This run uses the ASAP7 PDK with modified .lib files. The gates' delay, capacitance and power values were changed, so the results differ from those of the original ASAP7. The other PDK files (.lef, .gds, wire RC) are unchanged.

## src/rtl/mem_map_pkg.sv

```systemverilog
// Memory map constants and port-B read tag type shared by the port-B arbiter slice.
package mem_map_pkg;

  localparam int ADDR_W = 17;
  localparam int DATA_W = 24;

  localparam logic [ADDR_W-1:0] IMG_ROM_LAST = 17'd89999;
  localparam logic [ADDR_W-1:0] SIN_FIRST    = 17'd90000;
  localparam logic [ADDR_W-1:0] SIN_LAST     = 17'd90299;
  localparam logic [ADDR_W-1:0] RAM_BASE     = 17'd90300;

  typedef struct packed {
    logic valid;
    logic id;
    logic unmapped;
  } rd_tag_t;

  // Port B has no path to the sin ROM; reads there are answered with zero.
  function automatic logic in_sin_window(input logic [ADDR_W-1:0] addr);
    return (addr >= SIN_FIRST) && (addr <= SIN_LAST);
  endfunction

endpackage

```

## src/rtl/port_b_arbiter_if.sv

```systemverilog
// Two-requester read bus plus the memory-stage port B connection.
interface port_b_arbiter_if;
  import mem_map_pkg::*;

  logic              req_0;
  logic              req_1;
  logic [ADDR_W-1:0] addr_0;
  logic [ADDR_W-1:0] addr_1;
  logic              gnt_0;
  logic              gnt_1;
  logic              rvalid_0;
  logic              rvalid_1;
  logic [DATA_W-1:0] rdata_0;
  logic [DATA_W-1:0] rdata_1;
  logic [ADDR_W-1:0] mem_addr_b;
  logic [DATA_W-1:0] mem_rdata_b;
  logic              err_unmapped;

  modport master (
    output req_0, req_1, addr_0, addr_1, mem_rdata_b,
    input  gnt_0, gnt_1, rvalid_0, rvalid_1, rdata_0, rdata_1, mem_addr_b, err_unmapped
  );

  modport slave (
    input  req_0, req_1, addr_0, addr_1, mem_rdata_b,
    output gnt_0, gnt_1, rvalid_0, rvalid_1, rdata_0, rdata_1, mem_addr_b, err_unmapped
  );

endinterface

```

## src/rtl/rd_tag_pipe.sv

```systemverilog
// Fixed-depth shift register carrying read tags alongside the port-B read latency.
module rd_tag_pipe
  import mem_map_pkg::*;
#(
  parameter int DEPTH = 2
) (
  input  logic    clk,
  input  logic    clr,
  input  rd_tag_t tag_in,
  output rd_tag_t tag_out
);

  rd_tag_t stage [DEPTH];

  always_ff @(posedge clk) begin
    if (clr) begin
      for (int i = 0; i < DEPTH; i++) stage[i] <= '0;
    end else begin
      stage[0] <= tag_in;
      for (int i = 1; i < DEPTH; i++) stage[i] <= stage[i-1];
    end
  end

  assign tag_out = stage[DEPTH-1];

endmodule

```

## src/rtl/port_b_arbiter.sv

```systemverilog
// Shares memory port B between pixel fetch (0) and debug dump (1), one read per cycle,
// and routes each returned word back to its issuer.
module port_b_arbiter
  import mem_map_pkg::*;
#(
  parameter int RD_LATENCY = 2,
  parameter int PRIO_MODE  = 0,
  parameter int MAX_WAIT   = 15
) (
  input  logic              clk,
  input  logic              rst,
  port_b_arbiter_if.slave   bus
);

  localparam logic [7:0] MAX_WAIT_C = 8'(MAX_WAIT);

  logic              gnt_0_c;
  logic              gnt_1_c;
  logic              xfer;
  logic              last_gnt;
  logic [7:0]        wait_cnt;
  logic [ADDR_W-1:0] mem_addr_q;
  logic [ADDR_W-1:0] mem_addr_c;
  logic [DATA_W-1:0] rdata_0_q;
  logic [DATA_W-1:0] rdata_1_q;
  logic [DATA_W-1:0] ret_word;
  logic              rvalid_0_c;
  logic              rvalid_1_c;
  rd_tag_t           tag_in;
  rd_tag_t           tag_out;

  always_comb begin
    gnt_0_c = 1'b0;
    gnt_1_c = 1'b0;
    if (!rst) begin
      if (PRIO_MODE == 0) begin
        if (bus.req_0 && bus.req_1) begin
          gnt_0_c = last_gnt;
          gnt_1_c = !last_gnt;
        end else begin
          gnt_0_c = bus.req_0;
          gnt_1_c = bus.req_1;
        end
      end else begin
        // Requester 1 gets through alone, or once it has waited MAX_WAIT cycles.
        if (bus.req_1 && (!bus.req_0 || wait_cnt == MAX_WAIT_C)) gnt_1_c = 1'b1;
        else                                                     gnt_0_c = bus.req_0;
      end
    end
  end

  assign xfer       = gnt_0_c || gnt_1_c;
  assign mem_addr_c = gnt_1_c ? bus.addr_1 : (gnt_0_c ? bus.addr_0 : mem_addr_q);

  always_ff @(posedge clk) begin
    if (rst) begin
      last_gnt   <= 1'b1;
      wait_cnt   <= 8'd0;
      mem_addr_q <= '0;
    end else begin
      if (xfer) last_gnt <= gnt_1_c;
      if (!bus.req_1 || gnt_1_c) wait_cnt <= 8'd0;
      else if (wait_cnt != 8'hFF) wait_cnt <= wait_cnt + 8'd1;
      mem_addr_q <= mem_addr_c;
    end
  end

  always_comb begin
    tag_in          = '0;
    tag_in.valid    = xfer;
    tag_in.id       = gnt_1_c;
    tag_in.unmapped = in_sin_window(mem_addr_c);
  end

  rd_tag_pipe #(.DEPTH(RD_LATENCY)) u_tag_pipe (
    .clk     (clk),
    .clr     (rst),
    .tag_in  (tag_in),
    .tag_out (tag_out)
  );

  // Gate by rst so a return landing in the reset cycle is also dropped.
  assign rvalid_0_c = tag_out.valid && !tag_out.id && !rst;
  assign rvalid_1_c = tag_out.valid &&  tag_out.id && !rst;
  assign ret_word   = tag_out.unmapped ? '0 : bus.mem_rdata_b;

  always_ff @(posedge clk) begin
    if (rst) begin
      rdata_0_q <= '0;
      rdata_1_q <= '0;
    end else begin
      if (rvalid_0_c) rdata_0_q <= ret_word;
      if (rvalid_1_c) rdata_1_q <= ret_word;
    end
  end

  assign bus.gnt_0        = gnt_0_c;
  assign bus.gnt_1        = gnt_1_c;
  assign bus.rvalid_0     = rvalid_0_c;
  assign bus.rvalid_1     = rvalid_1_c;
  assign bus.rdata_0      = rvalid_0_c ? ret_word : rdata_0_q;
  assign bus.rdata_1      = rvalid_1_c ? ret_word : rdata_1_q;
  assign bus.mem_addr_b   = mem_addr_c;
  assign bus.err_unmapped = tag_out.valid && tag_out.unmapped && !rst;

endmodule

```

## src/flat_wrapper.sv

```systemverilog
// flat-port wrapper written by rule: the top's interface ports become plain ports
module port_b_arbiter_flat import mem_map_pkg::*;
#(
  parameter int RD_LATENCY = 2,
  parameter int PRIO_MODE  = 0,
  parameter int MAX_WAIT   = 15
)
  (clk, rst, bus_req_0, bus_req_1, bus_addr_0, bus_addr_1, bus_mem_rdata_b, bus_gnt_0, bus_gnt_1, bus_rvalid_0, bus_rvalid_1, bus_rdata_0, bus_rdata_1, bus_mem_addr_b, bus_err_unmapped);
  port_b_arbiter_if bus_i ();
  input  logic clk;
  input  logic rst;
  input wire logic [$bits(bus_i.req_0)-1:0] bus_req_0;
  input wire logic [$bits(bus_i.req_1)-1:0] bus_req_1;
  input wire logic [$bits(bus_i.addr_0)-1:0] bus_addr_0;
  input wire logic [$bits(bus_i.addr_1)-1:0] bus_addr_1;
  input wire logic [$bits(bus_i.mem_rdata_b)-1:0] bus_mem_rdata_b;
  output wire logic [$bits(bus_i.gnt_0)-1:0] bus_gnt_0;
  output wire logic [$bits(bus_i.gnt_1)-1:0] bus_gnt_1;
  output wire logic [$bits(bus_i.rvalid_0)-1:0] bus_rvalid_0;
  output wire logic [$bits(bus_i.rvalid_1)-1:0] bus_rvalid_1;
  output wire logic [$bits(bus_i.rdata_0)-1:0] bus_rdata_0;
  output wire logic [$bits(bus_i.rdata_1)-1:0] bus_rdata_1;
  output wire logic [$bits(bus_i.mem_addr_b)-1:0] bus_mem_addr_b;
  output wire logic [$bits(bus_i.err_unmapped)-1:0] bus_err_unmapped;
  assign bus_i.req_0 = bus_req_0;
  assign bus_i.req_1 = bus_req_1;
  assign bus_i.addr_0 = bus_addr_0;
  assign bus_i.addr_1 = bus_addr_1;
  assign bus_i.mem_rdata_b = bus_mem_rdata_b;
  assign bus_gnt_0 = bus_i.gnt_0;
  assign bus_gnt_1 = bus_i.gnt_1;
  assign bus_rvalid_0 = bus_i.rvalid_0;
  assign bus_rvalid_1 = bus_i.rvalid_1;
  assign bus_rdata_0 = bus_i.rdata_0;
  assign bus_rdata_1 = bus_i.rdata_1;
  assign bus_mem_addr_b = bus_i.mem_addr_b;
  assign bus_err_unmapped = bus_i.err_unmapped;
  port_b_arbiter #(.RD_LATENCY(RD_LATENCY), .PRIO_MODE(PRIO_MODE), .MAX_WAIT(MAX_WAIT)) u_core (.clk(clk), .rst(rst), .bus(bus_i));
endmodule
```

## config.mk

```make
export PLATFORM = asap7
export DESIGN_NAME = port_b_arbiter_flat
export DESIGN_NICKNAME = d
export VERILOG_FILES = /design/src/rtl/mem_map_pkg.sv /design/src/rtl/port_b_arbiter_if.sv /design/src/rtl/rd_tag_pipe.sv /design/src/rtl/port_b_arbiter.sv /design/src/flat_wrapper.sv
export SDC_FILE = /design/constraint.sdc
export NUM_CORES = 1
export LEC_CHECK = 0
export BUFFER_PORTS_ARGS = -buffer_cell BUFx2_ASAP7_75t_R
export CORE_ASPECT_RATIO = 1.1
export CORE_UTILIZATION = 57
export CORNER = TC
export CTS_BUF_LIST = BUFx8_ASAP7_75t_R
export DETAILED_ROUTE_END_ITERATION = 7
export GPL_TIMING_DRIVEN = 1
export PLACE_DENSITY = 0.89
export SLEW_MARGIN = 5
export SYNTH_ARGS = -nofsm -noshare
export SYNTH_HDL_FRONTEND = slang
export SYNTH_SLANG_ARGS = --single-unit
export TC_NLDM_LIB_FILES = /design/modified/asap7sc7p5t_AO_RVT_TT_nldm_211120.lib /design/modified/asap7sc7p5t_INVBUF_RVT_TT_nldm_220122.lib /design/modified/asap7sc7p5t_OA_RVT_TT_nldm_211120.lib /design/modified/asap7sc7p5t_SIMPLE_RVT_TT_nldm_211120.lib /design/modified/asap7sc7p5t_SEQ_RVT_TT_nldm_220123.lib
export TNS_END_PERCENT = 20
```

## constraint.sdc

```tcl
# times in ps, capacitances in fF
create_clock -name clk -period 1171 [get_ports clk]
set_clock_uncertainty 5 [all_clocks]
set_input_delay 234.2 -clock clk [delete_from_list [all_inputs] [get_ports clk]]
set_output_delay 234.2 -clock clk [all_outputs]
set_load 1 [all_outputs]
```

## asap7_excerpts/config.mk

```make
# From asap7/config.mk (excerpt)
# A value set with ?= is a default, which the design's own settings replace.
export DONT_USE_CELLS          = *x1p*_ASAP7* *xp*_ASAP7*
export DONT_USE_CELLS          += SDF* ICG*
export PLACE_DENSITY ?= 0.60
export MIN_ROUTING_LAYER       ?= M2
export MIN_CLK_ROUTING_LAYER   ?= M4
export MAX_ROUTING_LAYER       ?= M7
```

## asap7_excerpts/tech.lef

```lef
# From asap7/lef/asap7_tech_1x_201209.lef (excerpt)
LAYER M2
  TYPE ROUTING ;
  DIRECTION HORIZONTAL ;
  WIDTH 0.018 ;
  PITCH 0.045 0.036 ;
END M2
LAYER M3
  TYPE ROUTING ;
  DIRECTION VERTICAL ;
  PITCH 0.036 ;
  WIDTH 0.018 ;
END M3
LAYER M4
  TYPE ROUTING ;
  DIRECTION HORIZONTAL ;
  PITCH 0.048 ;
  WIDTH 0.024 ;
END M4
LAYER M5
  TYPE ROUTING ;
  DIRECTION VERTICAL ;
  PITCH 0.048 ;
  WIDTH 0.024 ;
END M5
LAYER M6
  TYPE ROUTING ;
  DIRECTION HORIZONTAL ;
  PITCH 0.064 ;
  WIDTH 0.032 ;
END M6
LAYER M7
  TYPE ROUTING ;
  DIRECTION VERTICAL ;
  PITCH 0.064 ;
  WIDTH 0.032 ;
  TYPE ROUTING ;
  DIRECTION VERTICAL ;
END M7
# From asap7/lef/asap7sc7p5t_28_R_1x_220121a.lef (excerpt)
SITE asap7sc7p5t
  CLASS CORE ;
  SIZE 0.054 BY 0.270 ;
END asap7sc7p5t
```

## asap7_excerpts/setRC.tcl

```tcl
# From asap7/setRC.tcl (excerpt)
# kohm/um and fF/um, for estimates until the routed wires are extracted.
set_layer_rc -layer M2 -resistance 4.62311E-02 -capacitance 1.84542E-01
set_layer_rc -layer M3 -resistance 3.63251E-02 -capacitance 1.53955E-01
set_layer_rc -layer M4 -resistance 2.03083E-02 -capacitance 1.89434E-01
set_layer_rc -layer M5 -resistance 1.93005E-02 -capacitance 1.71593E-01
set_layer_rc -layer M6 -resistance 1.18619E-02 -capacitance 1.76146E-01
set_layer_rc -layer M7 -resistance 1.25311E-02 -capacitance 1.47030E-01
set_wire_rc -signal -resistance 3.23151E-02 -capacitance 1.73323E-01
set_wire_rc -clock -resistance 5.13971E-02 -capacitance 1.44549E-01
```

## asap7_excerpts/modified/cells.lib

```liberty
/* modified .lib (not the original values) */
/* Excerpt of the modified library that the flow read. Cells: for some kinds of gate, the type with
   the most total area after synthesis. Some cells of the worst setup path after layout are
   included. Delay tables are given for some arcs of that path, cut to the rows and columns near its
   slews and loads. Where several tables fit an arc's edges, the slowest sets its delay; tables that
   set no delay on this path are left out. The other tables are samples, cut to their first index
   points. All files have the units and conditions of the first. Everything else is left out. */
/* /design/modified/asap7sc7p5t_AO_RVT_TT_nldm_211120.lib (modified) */
library (asap7sc7p5t_AO_RVT_TT_nldm_211120) {
  delay_model : table_lookup;
  capacitive_load_unit (1,ff);
  leakage_power_unit : "1pW";
  time_unit : "1ps";
  voltage_unit : "1V";
  nom_voltage : 0.7;
  lu_table_template (delay_template_7x7_x1) {
    variable_1 : input_net_transition;
    variable_2 : total_output_net_capacitance;
  }
  cell (AO21x1_ASAP7_75t_R) {
    area : 0.08748;
    leakage_power () {
      value : 122.546;
    }
    pin (Y) {
      direction : output;
      function : "(A1 * A2) + (B)";
    }
    pin (A1) {
      direction : input;
      capacitance : 0.511543;
    }
    pin (A2) {
      direction : input;
      capacitance : 0.524418;
    }
    pin (B) {
      direction : input;
      capacitance : 0.525078;
    }
  }
  cell (AOI21x1_ASAP7_75t_R) {
    area : 0.11664;
    pin (Y) {
      direction : output;
      function : "(!A1 * !B) + (!A2 * !B)";
      timing () {
        related_pin : "B";
        timing_sense : negative_unate;
        timing_type : combinational;
        when : "(A1 * !A2)";
        cell_rise (delay_template_7x7_x1) {
          index_1 ("40, 80");
          index_2 ("5.76, 11.52");
          values ( \
            "53.9571, 82.8729", \
            "70.3903, 100.786" \
          );
        }
      }
    }
    pin (A1) {
      direction : input;
      capacitance : 1.02352;
    }
    pin (A2) {
      direction : input;
      capacitance : 0.886226;
    }
    pin (B) {
      direction : input;
      capacitance : 1.04362;
    }
  }
}
/* /design/modified/asap7sc7p5t_INVBUF_RVT_TT_nldm_220122.lib (modified) */
library (asap7sc7p5t_INVBUF_RVT_TT_nldm_211120) {
  lu_table_template (delay_template_7x7_x1) {
    variable_1 : input_net_transition;
    variable_2 : total_output_net_capacitance;
  }
  cell (BUFx2_ASAP7_75t_R) {
    area : 0.0729;
    leakage_power () {
      value : 171.897;
    }
    pin (Y) {
      direction : output;
      function : "A";
      timing () {
        related_pin : "A";
        timing_sense : positive_unate;
        timing_type : combinational;
        cell_rise (delay_template_7x7_x1) {
          index_1 ("10, 20, 40");
          index_2 ("1.44, 2.88, 5.76");
          values ( \
            "20.6426, 24.2234, 30.9352", \
            "24.2064, 27.8114, 34.3733", \
            "30.1157, 33.8336, 40.464" \
          );
        }
      }
    }
    pin (A) {
      direction : input;
      capacitance : 0.491537;
    }
  }
  cell (INVx1_ASAP7_75t_R) {
    area : 0.04374;
    leakage_power () {
      value : 76.2266;
    }
    pin (Y) {
      direction : output;
      function : "!A";
    }
    pin (A) {
      direction : input;
      capacitance : 0.719116;
    }
  }
  cell (INVx4_ASAP7_75t_R) {
    area : 0.08748;
    pin (Y) {
      direction : output;
      function : "!A";
      timing () {
        related_pin : "A";
        timing_sense : negative_unate;
        timing_type : combinational;
        cell_rise (delay_template_7x7_x1) {
          index_1 ("40, 80, 160");
          index_2 ("2.88, 5.76");
          values ( \
            "26.9354, 36.3717", \
            "36.2392, 49.172", \
            "48.8635, 66.9506" \
          );
        }
      }
    }
    pin (A) {
      direction : input;
      capacitance : 2.71028;
    }
  }
}
/* /design/modified/asap7sc7p5t_OA_RVT_TT_nldm_211120.lib (modified) */
library (asap7sc7p5t_OA_RVT_TT_nldm_211120) {
  lu_table_template (delay_template_7x7_x1) {
    variable_1 : input_net_transition;
    variable_2 : total_output_net_capacitance;
  }
  power_lut_template (power_template_7x7_x1) {
    variable_1 : input_transition_time;
    variable_2 : total_output_net_capacitance;
  }
  cell (OA211x2_ASAP7_75t_R) {
    area : 0.11664;
    pin (Y) {
      direction : output;
      function : "(A1 * B * C) + (A2 * B * C)";
      timing () {
        related_pin : "B";
        timing_sense : positive_unate;
        timing_type : combinational;
        when : "(A1 * A2 * C)";
        cell_fall (delay_template_7x7_x1) {
          index_1 ("10, 20, 40");
          index_2 ("1.44, 2.88");
          values ( \
            "64.462, 71.5367", \
            "70.2377, 77.2782", \
            "83.5237, 90.4711" \
          );
        }
      }
    }
    pin (A1) {
      direction : input;
      capacitance : 0.527139;
    }
    pin (A2) {
      direction : input;
      capacitance : 0.558261;
    }
    pin (B) {
      direction : input;
      capacitance : 0.425317;
    }
    pin (C) {
      direction : input;
      capacitance : 0.43681;
    }
  }
  cell (OA21x2_ASAP7_75t_R) {
    area : 0.10206;
    leakage_power () {
      value : 241.838;
    }
    pin (Y) {
      direction : output;
      function : "(A1 * B) + (A2 * B)";
      internal_power () {
        related_pin : "B";
        when : "(!A1 * A2)";
        rise_power (power_template_7x7_x1) {
          index_1 ("5, 10");
          index_2 ("1.44, 2.88, 5.76");
          values ( \
            "0.293491, 0.307673, 0.322063", \
            "0.287234, 0.300989, 0.315746" \
          );
        }
      }
    }
    pin (A1) {
      direction : input;
      capacitance : 0.599059;
    }
    pin (A2) {
      direction : input;
      capacitance : 0.631682;
    }
    pin (B) {
      direction : input;
      capacitance : 0.618466;
    }
  }
}
/* /design/modified/asap7sc7p5t_SIMPLE_RVT_TT_nldm_211120.lib (modified) */
library (asap7sc7p5t_SIMPLE_RVT_TT_nldm_211120) {
  lu_table_template (delay_template_7x7_x1) {
    variable_1 : input_net_transition;
    variable_2 : total_output_net_capacitance;
  }
  power_lut_template (power_template_7x7_x1) {
    variable_1 : input_transition_time;
    variable_2 : total_output_net_capacitance;
  }
  cell (AND2x2_ASAP7_75t_R) {
    area : 0.08748;
    leakage_power () {
      value : 200.713;
    }
    pin (Y) {
      direction : output;
      function : "(A * B)";
      timing () {
        related_pin : "A";
        timing_sense : positive_unate;
        timing_type : combinational;
        cell_rise (delay_template_7x7_x1) {
          index_1 ("5, 10, 20");
          index_2 ("1.44, 2.88, 5.76");
          values ( \
            "26.4892, 31.3737, 39.8602", \
            "28.1403, 33.0102, 41.5294", \
            "31.2873, 36.1488, 44.6463" \
          );
        }
      }
      internal_power () {
        related_pin : "B";
        rise_power (power_template_7x7_x1) {
          index_1 ("5, 10, 20");
          index_2 ("1.44, 2.88, 5.76");
          values ( \
            "0.194358, 0.203157, 0.212167", \
            "0.190604, 0.199306, 0.208522", \
            "0.183842, 0.188892, 0.19693" \
          );
        }
      }
    }
    pin (A) {
      direction : input;
      capacitance : 0.468826;
    }
    pin (B) {
      direction : input;
      capacitance : 0.510532;
    }
  }
  cell (NAND2x1_ASAP7_75t_R) {
    area : 0.08748;
    leakage_power () {
      value : 150.539;
    }
    pin (Y) {
      direction : output;
      function : "(!A) + (!B)";
    }
    pin (A) {
      direction : input;
      capacitance : 1.0595;
    }
    pin (B) {
      direction : input;
      capacitance : 1.05965;
    }
  }
  cell (NAND2x2_ASAP7_75t_R) {
    area : 0.1458;
    pin (Y) {
      direction : output;
      function : "(!A) + (!B)";
      timing () {
        related_pin : "B";
        timing_sense : negative_unate;
        timing_type : combinational;
        cell_fall (delay_template_7x7_x1) {
          index_1 ("40, 80, 160");
          index_2 ("5.76, 11.52");
          values ( \
            "32.4398, 45.7695", \
            "41.8818, 60.2188", \
            "53.8005, 78.7094" \
          );
        }
      }
    }
    pin (A) {
      direction : input;
      capacitance : 2.05659;
    }
    pin (B) {
      direction : input;
      capacitance : 2.18229;
    }
  }
  cell (NOR2x1_ASAP7_75t_R) {
    area : 0.08748;
    leakage_power () {
      value : 164.126;
    }
    pin (Y) {
      direction : output;
      function : "(!A * !B)";
      timing () {
        related_pin : "A";
        timing_sense : negative_unate;
        timing_type : combinational;
        cell_rise (delay_template_7x7_x1) {
          index_1 ("5, 10");
          index_2 ("0.72, 1.44, 2.88");
          values ( \
            "11.3953, 14.84, 21.6263", \
            "13.2414, 16.7134, 23.5349" \
          );
        }
      }
    }
    pin (A) {
      direction : input;
      capacitance : 0.961306;
    }
    pin (B) {
      direction : input;
      capacitance : 0.976493;
    }
  }
  cell (OR3x1_ASAP7_75t_R) {
    area : 0.08748;
    leakage_power () {
      value : 119.532;
    }
    pin (Y) {
      direction : output;
      function : "(A) + (B) + (C)";
      timing () {
        related_pin : "A";
        timing_sense : positive_unate;
        timing_type : combinational;
        cell_rise (delay_template_7x7_x1) {
          index_1 ("5, 10, 20");
          index_2 ("0.72, 1.44, 2.88");
          values ( \
            "21.9528, 27.0022, 36.5982", \
            "24.7177, 29.7576, 39.3687", \
            "29.4614, 34.5135, 44.1352" \
          );
        }
      }
    }
    pin (A) {
      direction : input;
      capacitance : 0.532358;
    }
    pin (B) {
      direction : input;
      capacitance : 0.497756;
    }
    pin (C) {
      direction : input;
      capacitance : 0.498013;
    }
  }
}
/* /design/modified/asap7sc7p5t_SEQ_RVT_TT_nldm_220123.lib (modified) */
library (asap7sc7p5t_SEQ_RVT_TT_nldm_220123) {
  lu_table_template (delay_template_7x7) {
    variable_1 : input_net_transition;
    variable_2 : total_output_net_capacitance;
  }
  power_lut_template (passive_power_template_7x1) {
    variable_1 : input_transition_time;
  }
  cell (DFFHQNx1_ASAP7_75t_R) {
    area : 0.2916;
    leakage_power () {
      value : 255.008;
    }
    pin (QN) {
      direction : output;
      function : "IQN";
      timing () {
        related_pin : "CLK";
        timing_sense : non_unate;
        timing_type : rising_edge;
        cell_rise (delay_template_7x7) {
          index_1 ("5, 10, 20");
          index_2 ("0.72, 1.44");
          values ( \
            "53.4496, 59.0047", \
            "55.4169, 60.9783", \
            "59.1313, 64.6943" \
          );
        }
      }
    }
    pin (CLK) {
      direction : input;
      capacitance : 0.460494;
      internal_power () {
        when : "(!D * !QN)";
        fall_power (passive_power_template_7x1) {
          index_1 ("5, 10");
          values ( \
            "0.958308, 0.952576" \
          );
        }
      }
    }
    pin (D) {
      direction : input;
      capacitance : 0.542057;
    }
    ff (IQN,IQNN) {
      clocked_on : "CLK";
      next_state : "!D";
    }
  }
}
```

(results with the modified .lib)
# --- After elaboration in Yosys (flattened, before gate mapping) ---
# Memories as Yosys holds them, arrays and structs flattened.
# Cells that the tools add are included.
totals:
  input_bits: 62
  register_bits: 66
  elab_cells: 35
  n_memories: 1
  mem_bits_rw: 6
  out_inout_bits: 70
memory_table:
  columns: ["name", "words", "width", "rd", "rd_ports_with_merged_regs", "wr", "line", "rtl"]
  rows:
  - ["u_core.u_tag_pipe.stage", 2, 3, 2, 0, 2, "rd_tag_pipe.sv:13", "rd_tag_t stage [DEPTH];"]
classes:
  n_reduce_logical: 12
  n_bitwise: 2
  magnitude_cmp: 2
  n_mux: 14
op_table:
  columns: ["op", "n"]
  rows:
  - ["$mux W24", 3]
  - ["$mux W17", 2]
  - ["$ge A17 B17 Y1 const B", 1]
  - ["$le A17 B17 Y1 const B", 1]
  - ["$logic_and A1 B1 Y1", 8]
  - ["$mux W1", 7]
  - ["$mux W3", 2]
  - ["$logic_not A1 Y1", 3]
  - ["$or A1 B1 Y1", 2]
  - ["$logic_or A1 B1 Y1", 1]

# --- Longest topological paths before layout ---
depth:
  ltp_word: 8
  mapped_depth: 8
  ltp_nobuf: 8

# --- Hierarchy ---
# A second synthesis with hierarchy kept.
unflattened:
  cells_unflattened: 400
  area_unflattened_um2: 49.878
by_module_without_submodules:
  columns: ["module", "seq_area_each_um2", "area_per_inst_um2", "n_inst", "cells_per_inst"]
  rows:
  - ["port_b_arbiter", 19.246, 47.181, 1, 381]
  - ["rd_tag_pipe", 1.750, 2.697, 1, 19]

# --- Worst setup path after synthesis ---
# Ideal clock, no wire load.
synth_path:
  path_kind: "input to output"
  start: "input port rst"
  end: "output port bus_mem_addr_b[0]"
  path_buffers: 0
  setup_slack_ps: 426.6
  cell_stages: 7
  arrival_time_ps: 505.2
  path_cell_list: "AOI21x1 NAND2x2 INVx4 NAND2x1 OA211x2 INVx1 OA21x2"
synth_via:
  elab_chain_len: 3
  word_cells_on_any_way: 4
synth_rtl:
  columns: ["item", "line", "rtl"]
  rows:
  - ["start, declared", "flat_wrapper.sv:11", "input logic rst;"]
  - ["$mux W1", "port_b_arbiter.sv:35", "if (!rst) begin"]
  - ["named net bus_gnt_0", "flat_wrapper.sv:17", "output wire logic [$bits(bus_i.gnt_0)-1:0] bus_gnt_0;"]
  - ["$mux W17 (2 in series)", "port_b_arbiter.sv:53", "assign mem_addr_c = gnt_1_c ? bus.addr_1 : (gnt_0_c ? bus.addr_0 : mem_addr_q);"]
  - ["end, declared", "flat_wrapper.sv:23", "output wire logic [$bits(bus_i.mem_addr_b)-1:0] bus_mem_addr_b;"]
# The timed path passes the listed nets, and every way through them passes these cells.

# --- Worst setup path in the final report ---
layout_path:
  start: "input port rst"
  end: "output port bus_mem_addr_b[0]"
layout_via:
  elab_chain_len: 3
  word_cells_on_any_way: 4
layout_rtl:
  columns: ["item", "line"]
  rows:
  - ["$mux W1", "port_b_arbiter.sv:35"]
  - ["$mux W17", "port_b_arbiter.sv:53"]
  - ["$mux W17 (*)", "port_b_arbiter.sv:53"]
# Mark *: on every way between the ends. The rest lies on a longest branch, timed or not.

# --- Cells and area after synthesis, for the excerpt's cell types ---
synth_cells_by_type:
  columns: ["lib_cell", "n", "total_area_um2"]
  rows:
  - ["DFFHQNx1", 72, 20.995]
  - ["AND2x2", 86, 7.523]
  - ["OA21x2", 34, 3.470]
  - ["NOR2x1", 33, 2.887]
  - ["AO21x1", 27, 2.362]
  - ["NAND2x1", 26, 2.274]
  - ["BUFx2", 25, 1.822]
  - ["INVx1", 29, 1.268]
  - ["OA211x2", 5, 0.583]
  - ["AOI21x1", 4, 0.467]
  - ["OR3x1", 5, 0.437]
  - ["INVx4", 3, 0.262]
  - ["NAND2x2", 1, 0.146]
  - ["other types (15)", 39, 5.030]
  - ["total", 389, 49.528]

# --- Worst setup path after layout, arc by arc ---
# Extracted parasitics: loads include the wires, and delays are computed at the effective capacitance, not at the whole load.
layout_launch:
  path_kind: "input to output"
  input_arrival_ps: 234.2
layout_arcs:
  columns: ["lib_cell", "pins", "edges", "wire_delay_in_ps", "input_slew_ps", "output_load_fF", "cell_delay_ps"]
  rows:
  - ["BUFx2", "A -> Y", "fall -> fall", 0.0, 0.1, 12.83, 38.9]
  - ["AOI21x1", "B -> Y", "fall -> rise", 2.0, 55.7, 9.19, 77.7]
  - ["NAND2x2", "B -> Y", "rise -> fall", 0.8, 120.4, 11.28, 67.6]
  - ["INVx4", "A -> Y", "fall -> rise", 1.9, 89.0, 5.70, 50.5]
  - ["NAND2x1", "B -> Y", "rise -> fall", 0.7, 60.4, 0.64, 19.4]
  - ["OA211x2", "B -> Y", "fall -> fall", 0.1, 23.4, 0.73, 69.1]
  - ["INVx1", "A -> Y", "fall -> rise", 0.0, 25.4, 1.28, 28.5]
  - ["OA21x2", "B -> Y", "rise -> rise", 0.1, 32.4, 0.53, 44.5]
  - ["BUFx2", "A -> Y", "rise -> rise", 0.0, 19.7, 1.12, 23.3]
layout_capture:
  arrival_time_ps: 659.6
  t_required_ps: 931.8
  setup_slack_ps: 272.2

(results with the modified .lib)
==> impl_metrics.toml <==
[status]
status = "complete, no violations"

[yosys]
synthArstFlopShare_pct = 0
synth_cells = 389
synth_commonest_cells = "86 x AND2x2, 72 x DFFHQNx1, 34 x OA21x2"
yosys_register_bits = 72
synth_top_area_share_pct = 42.39
syn_nets = 451
yosysMostFrequentCell = "AND2x2"
synth_warnings = 1
ys.flop_type = "DFFHQNx1"
avgSynthCellArea_um2 = 0.1273
ys_types = 28
synthTopCellsByArea = "DFFHQNx1 42%, AND2x2 15%, OA21x2 7.0%"
yosysSeqAreaShare_pct = 42.39
synth_area_leader_cell = "DFFHQNx1"
syn_area_um2 = 49.53

[pwr]
peakVddDrop_mv = 1.023
power_frac_comb_pct = 15.7
p_int_w = 0.0001801
pwr-share-clk_pct = 25.8
total_power_w = 0.0002210
p_per_area_nw_per_um2 = 3595
p_leak_nw = 74.15
p_sw_share_pct = 18.49
p_seq_share_pct = 58.5
p_switching_w = 0.00004086

[finish]
fin_nets = 567
fin_cells = 580
area_growth_pct = 24.14
fillers = 461
stdcell_area_um2 = 61.48
antenna_cells = 0
drive_gt1_share_pct = 57.65

[sta]
fin_setup_tns_ps = 0
hold_viol_final = 0
timing.final.crit_share_pct = 76.75
period_needed_ps = 898.8
fmax_ghz = 1.113
hold_slack_ps = 51.84
finalMaxSlewViolations = 0
setup_viol_count_final = 0
tightest_slew_ps = 232.4
timing.slew.headroom_pct = 27.38
rsz0062_at_grt = "no"

[placed_design]
place.gp.congestion = 0.5794
dpl_cell_area_um2 = 59.22
dp_cells = 564
numPortBuffers = 131
dp_hpwl_um = 756.3

[cts]
clk_latency_ps = 57
htreeDepth = 3
clockBufferDepth = 2
cts_hold_buf = 0
cts-root-buf = "BUFx8"
cts_tree = "done"
cts_setup_buffers = 0
clkSinkCount = 72
cts_resized = 0
clkTransAtPathRegs_ps = 16
cts_buffers = 9

[detailed_routing]
vias = 3656
drt_iter0_drc = 52
first_pass_iters = 3
drc = 0
via_per_inst = 6.303
drt-wirelength-per-cell_um = 1.705
wl_um = 989
antenna_left = 0

[die]
die_w_um = 10.89
die_area_um2 = 128.2
rows = 35
start_util_pct = 59.18
core_um2 = 83.69
ios = 132
die_y_um = 11.78

[global_routing]
overflow = 0
grt_usage_pct = 9.499
grt_pass1_vias = 3581
grt_max_degree = 67
grt_pass1_wl_um = 1594

[hold_path]
hold_class = "reg -> reg"
min_from = "u_core.u_tag_pipe.stage[0][0]"

[setup_path]
critPathMaxFanout = 14
worst_setup_path_start_kind = "primary input"
reg2reg_from = "u_core.last_gnt"
cp-startpoint = "rst"
end_kind = "output port"
critical_path_required_ps = 932
arrival_ps = 660
critPathKind = "in -> out"

[job]
cap_violations = 0
==> final cells by class <==
class	instances	area, µm²	area share, %
clock buffer	11	1.925	3.130
clock inverter	5	0.3353	0.5454
inverter	34	1.662	2.703
multi-input combinational	254	24.71	40.19
sequential	72	21.00	34.15
tap	70	2.041	3.320
timing repair buffer	134	9.812	15.96
==> stage by stage <==
| stage | setup slack [ps] | util (%) |
|---|---|---|
| after floorplan | 426.6 | - |
| after global placement | 287.8 | 70.77 |
| after detailed placement | 276.1 | 70.77 |
| after CTS | 275.0 | 73.47 |
| after global routing | 253.1 | 73.47 |
| final | 272.2 | 73.47 |
==> layer usage <==
layer	up-vias	global-route usage [%]	routed length, µm
M7	-	0	0
M4	59	5.250	127
M3	224	18.40	448
M6	0	0	0
M5	0	3.916	52
M1	1499	-	-
M2	1874	19.16	361
==> sequential cells by signal, indices dropped and copies added, names as in the netlist <==
name,count
u_core.u_tag_pipe.stage,6
u_core.mem_addr_q,17
u_core.last_gnt,1
u_core.rdata_1_q,24
u_core.rdata_0_q,24
==> path summary, 6_finish.rpt <==
| check | endpoint | slack [ps] | cells past startpoint |
|---|---|---|---|
| setup / recovery | bus_mem_addr_b[0] | 272 | 9 |
| hold / removal | u_core.u_tag_pipe.stage[0][3] | 52 | 1 |
| setup reg to reg | u_core.u_tag_pipe.stage[0][0] | 643 | 8 |
| hold reg to reg | u_core.u_tag_pipe.stage[0][3] | 52 | 1 |
==> critical path: stages <==
cell and delay [ps]:
BUFx2 39, AOI21x1 78, NAND2x2 68, INVx4 51, NAND2x1 19, OA211x2 69
INVx1 29, OA21x2 44, BUFx2 23
==> logic make-up (layout without fill, tap and decap cells) <==
logic type | Yosys count | after routing | synth area share (%)
compound gates | 90 | 90 | 20.61
simple gates | 164 | 164 | 29.29
buf+inv | 63 | 184 | 7.713
flops | 72 | 72 | 42.39
==> placed cells by master, fill, tap and decap left out, drive strengths merged <==
master / n
OAI21: 1
DFFHQN: 72
NOR2: 33
OA211: 5
AND2: 86
AO211: 2
OA222: 7
NAND2: 27
AND3: 6
AO32: 3
OAI22: 2
AOI211: 1
OA21: 34
OR3: 5
OR5: 1
BUF: 145
AOI21: 4
AND4: 5
INV: 39
AOI221: 1
AO222: 2
OA22: 1
OR2: 1
AO21: 27
==> power by group through the flow <==
stage,Clock (W),Sequential (W),Combinational (W)
2_1_floorplan,0,0.000133,0.0000256
3_3_place_gp,0,0.000133,0.0000342
3_5_place_dp,0,0.000133,0.0000346
4_1_cts,0.0000577,0.000129,0.0000348
5_1_grt,0.0000601,0.000129,0.0000362
6_report,0.0000571,0.000129,0.0000347
(Power assumes the default switching activity.)
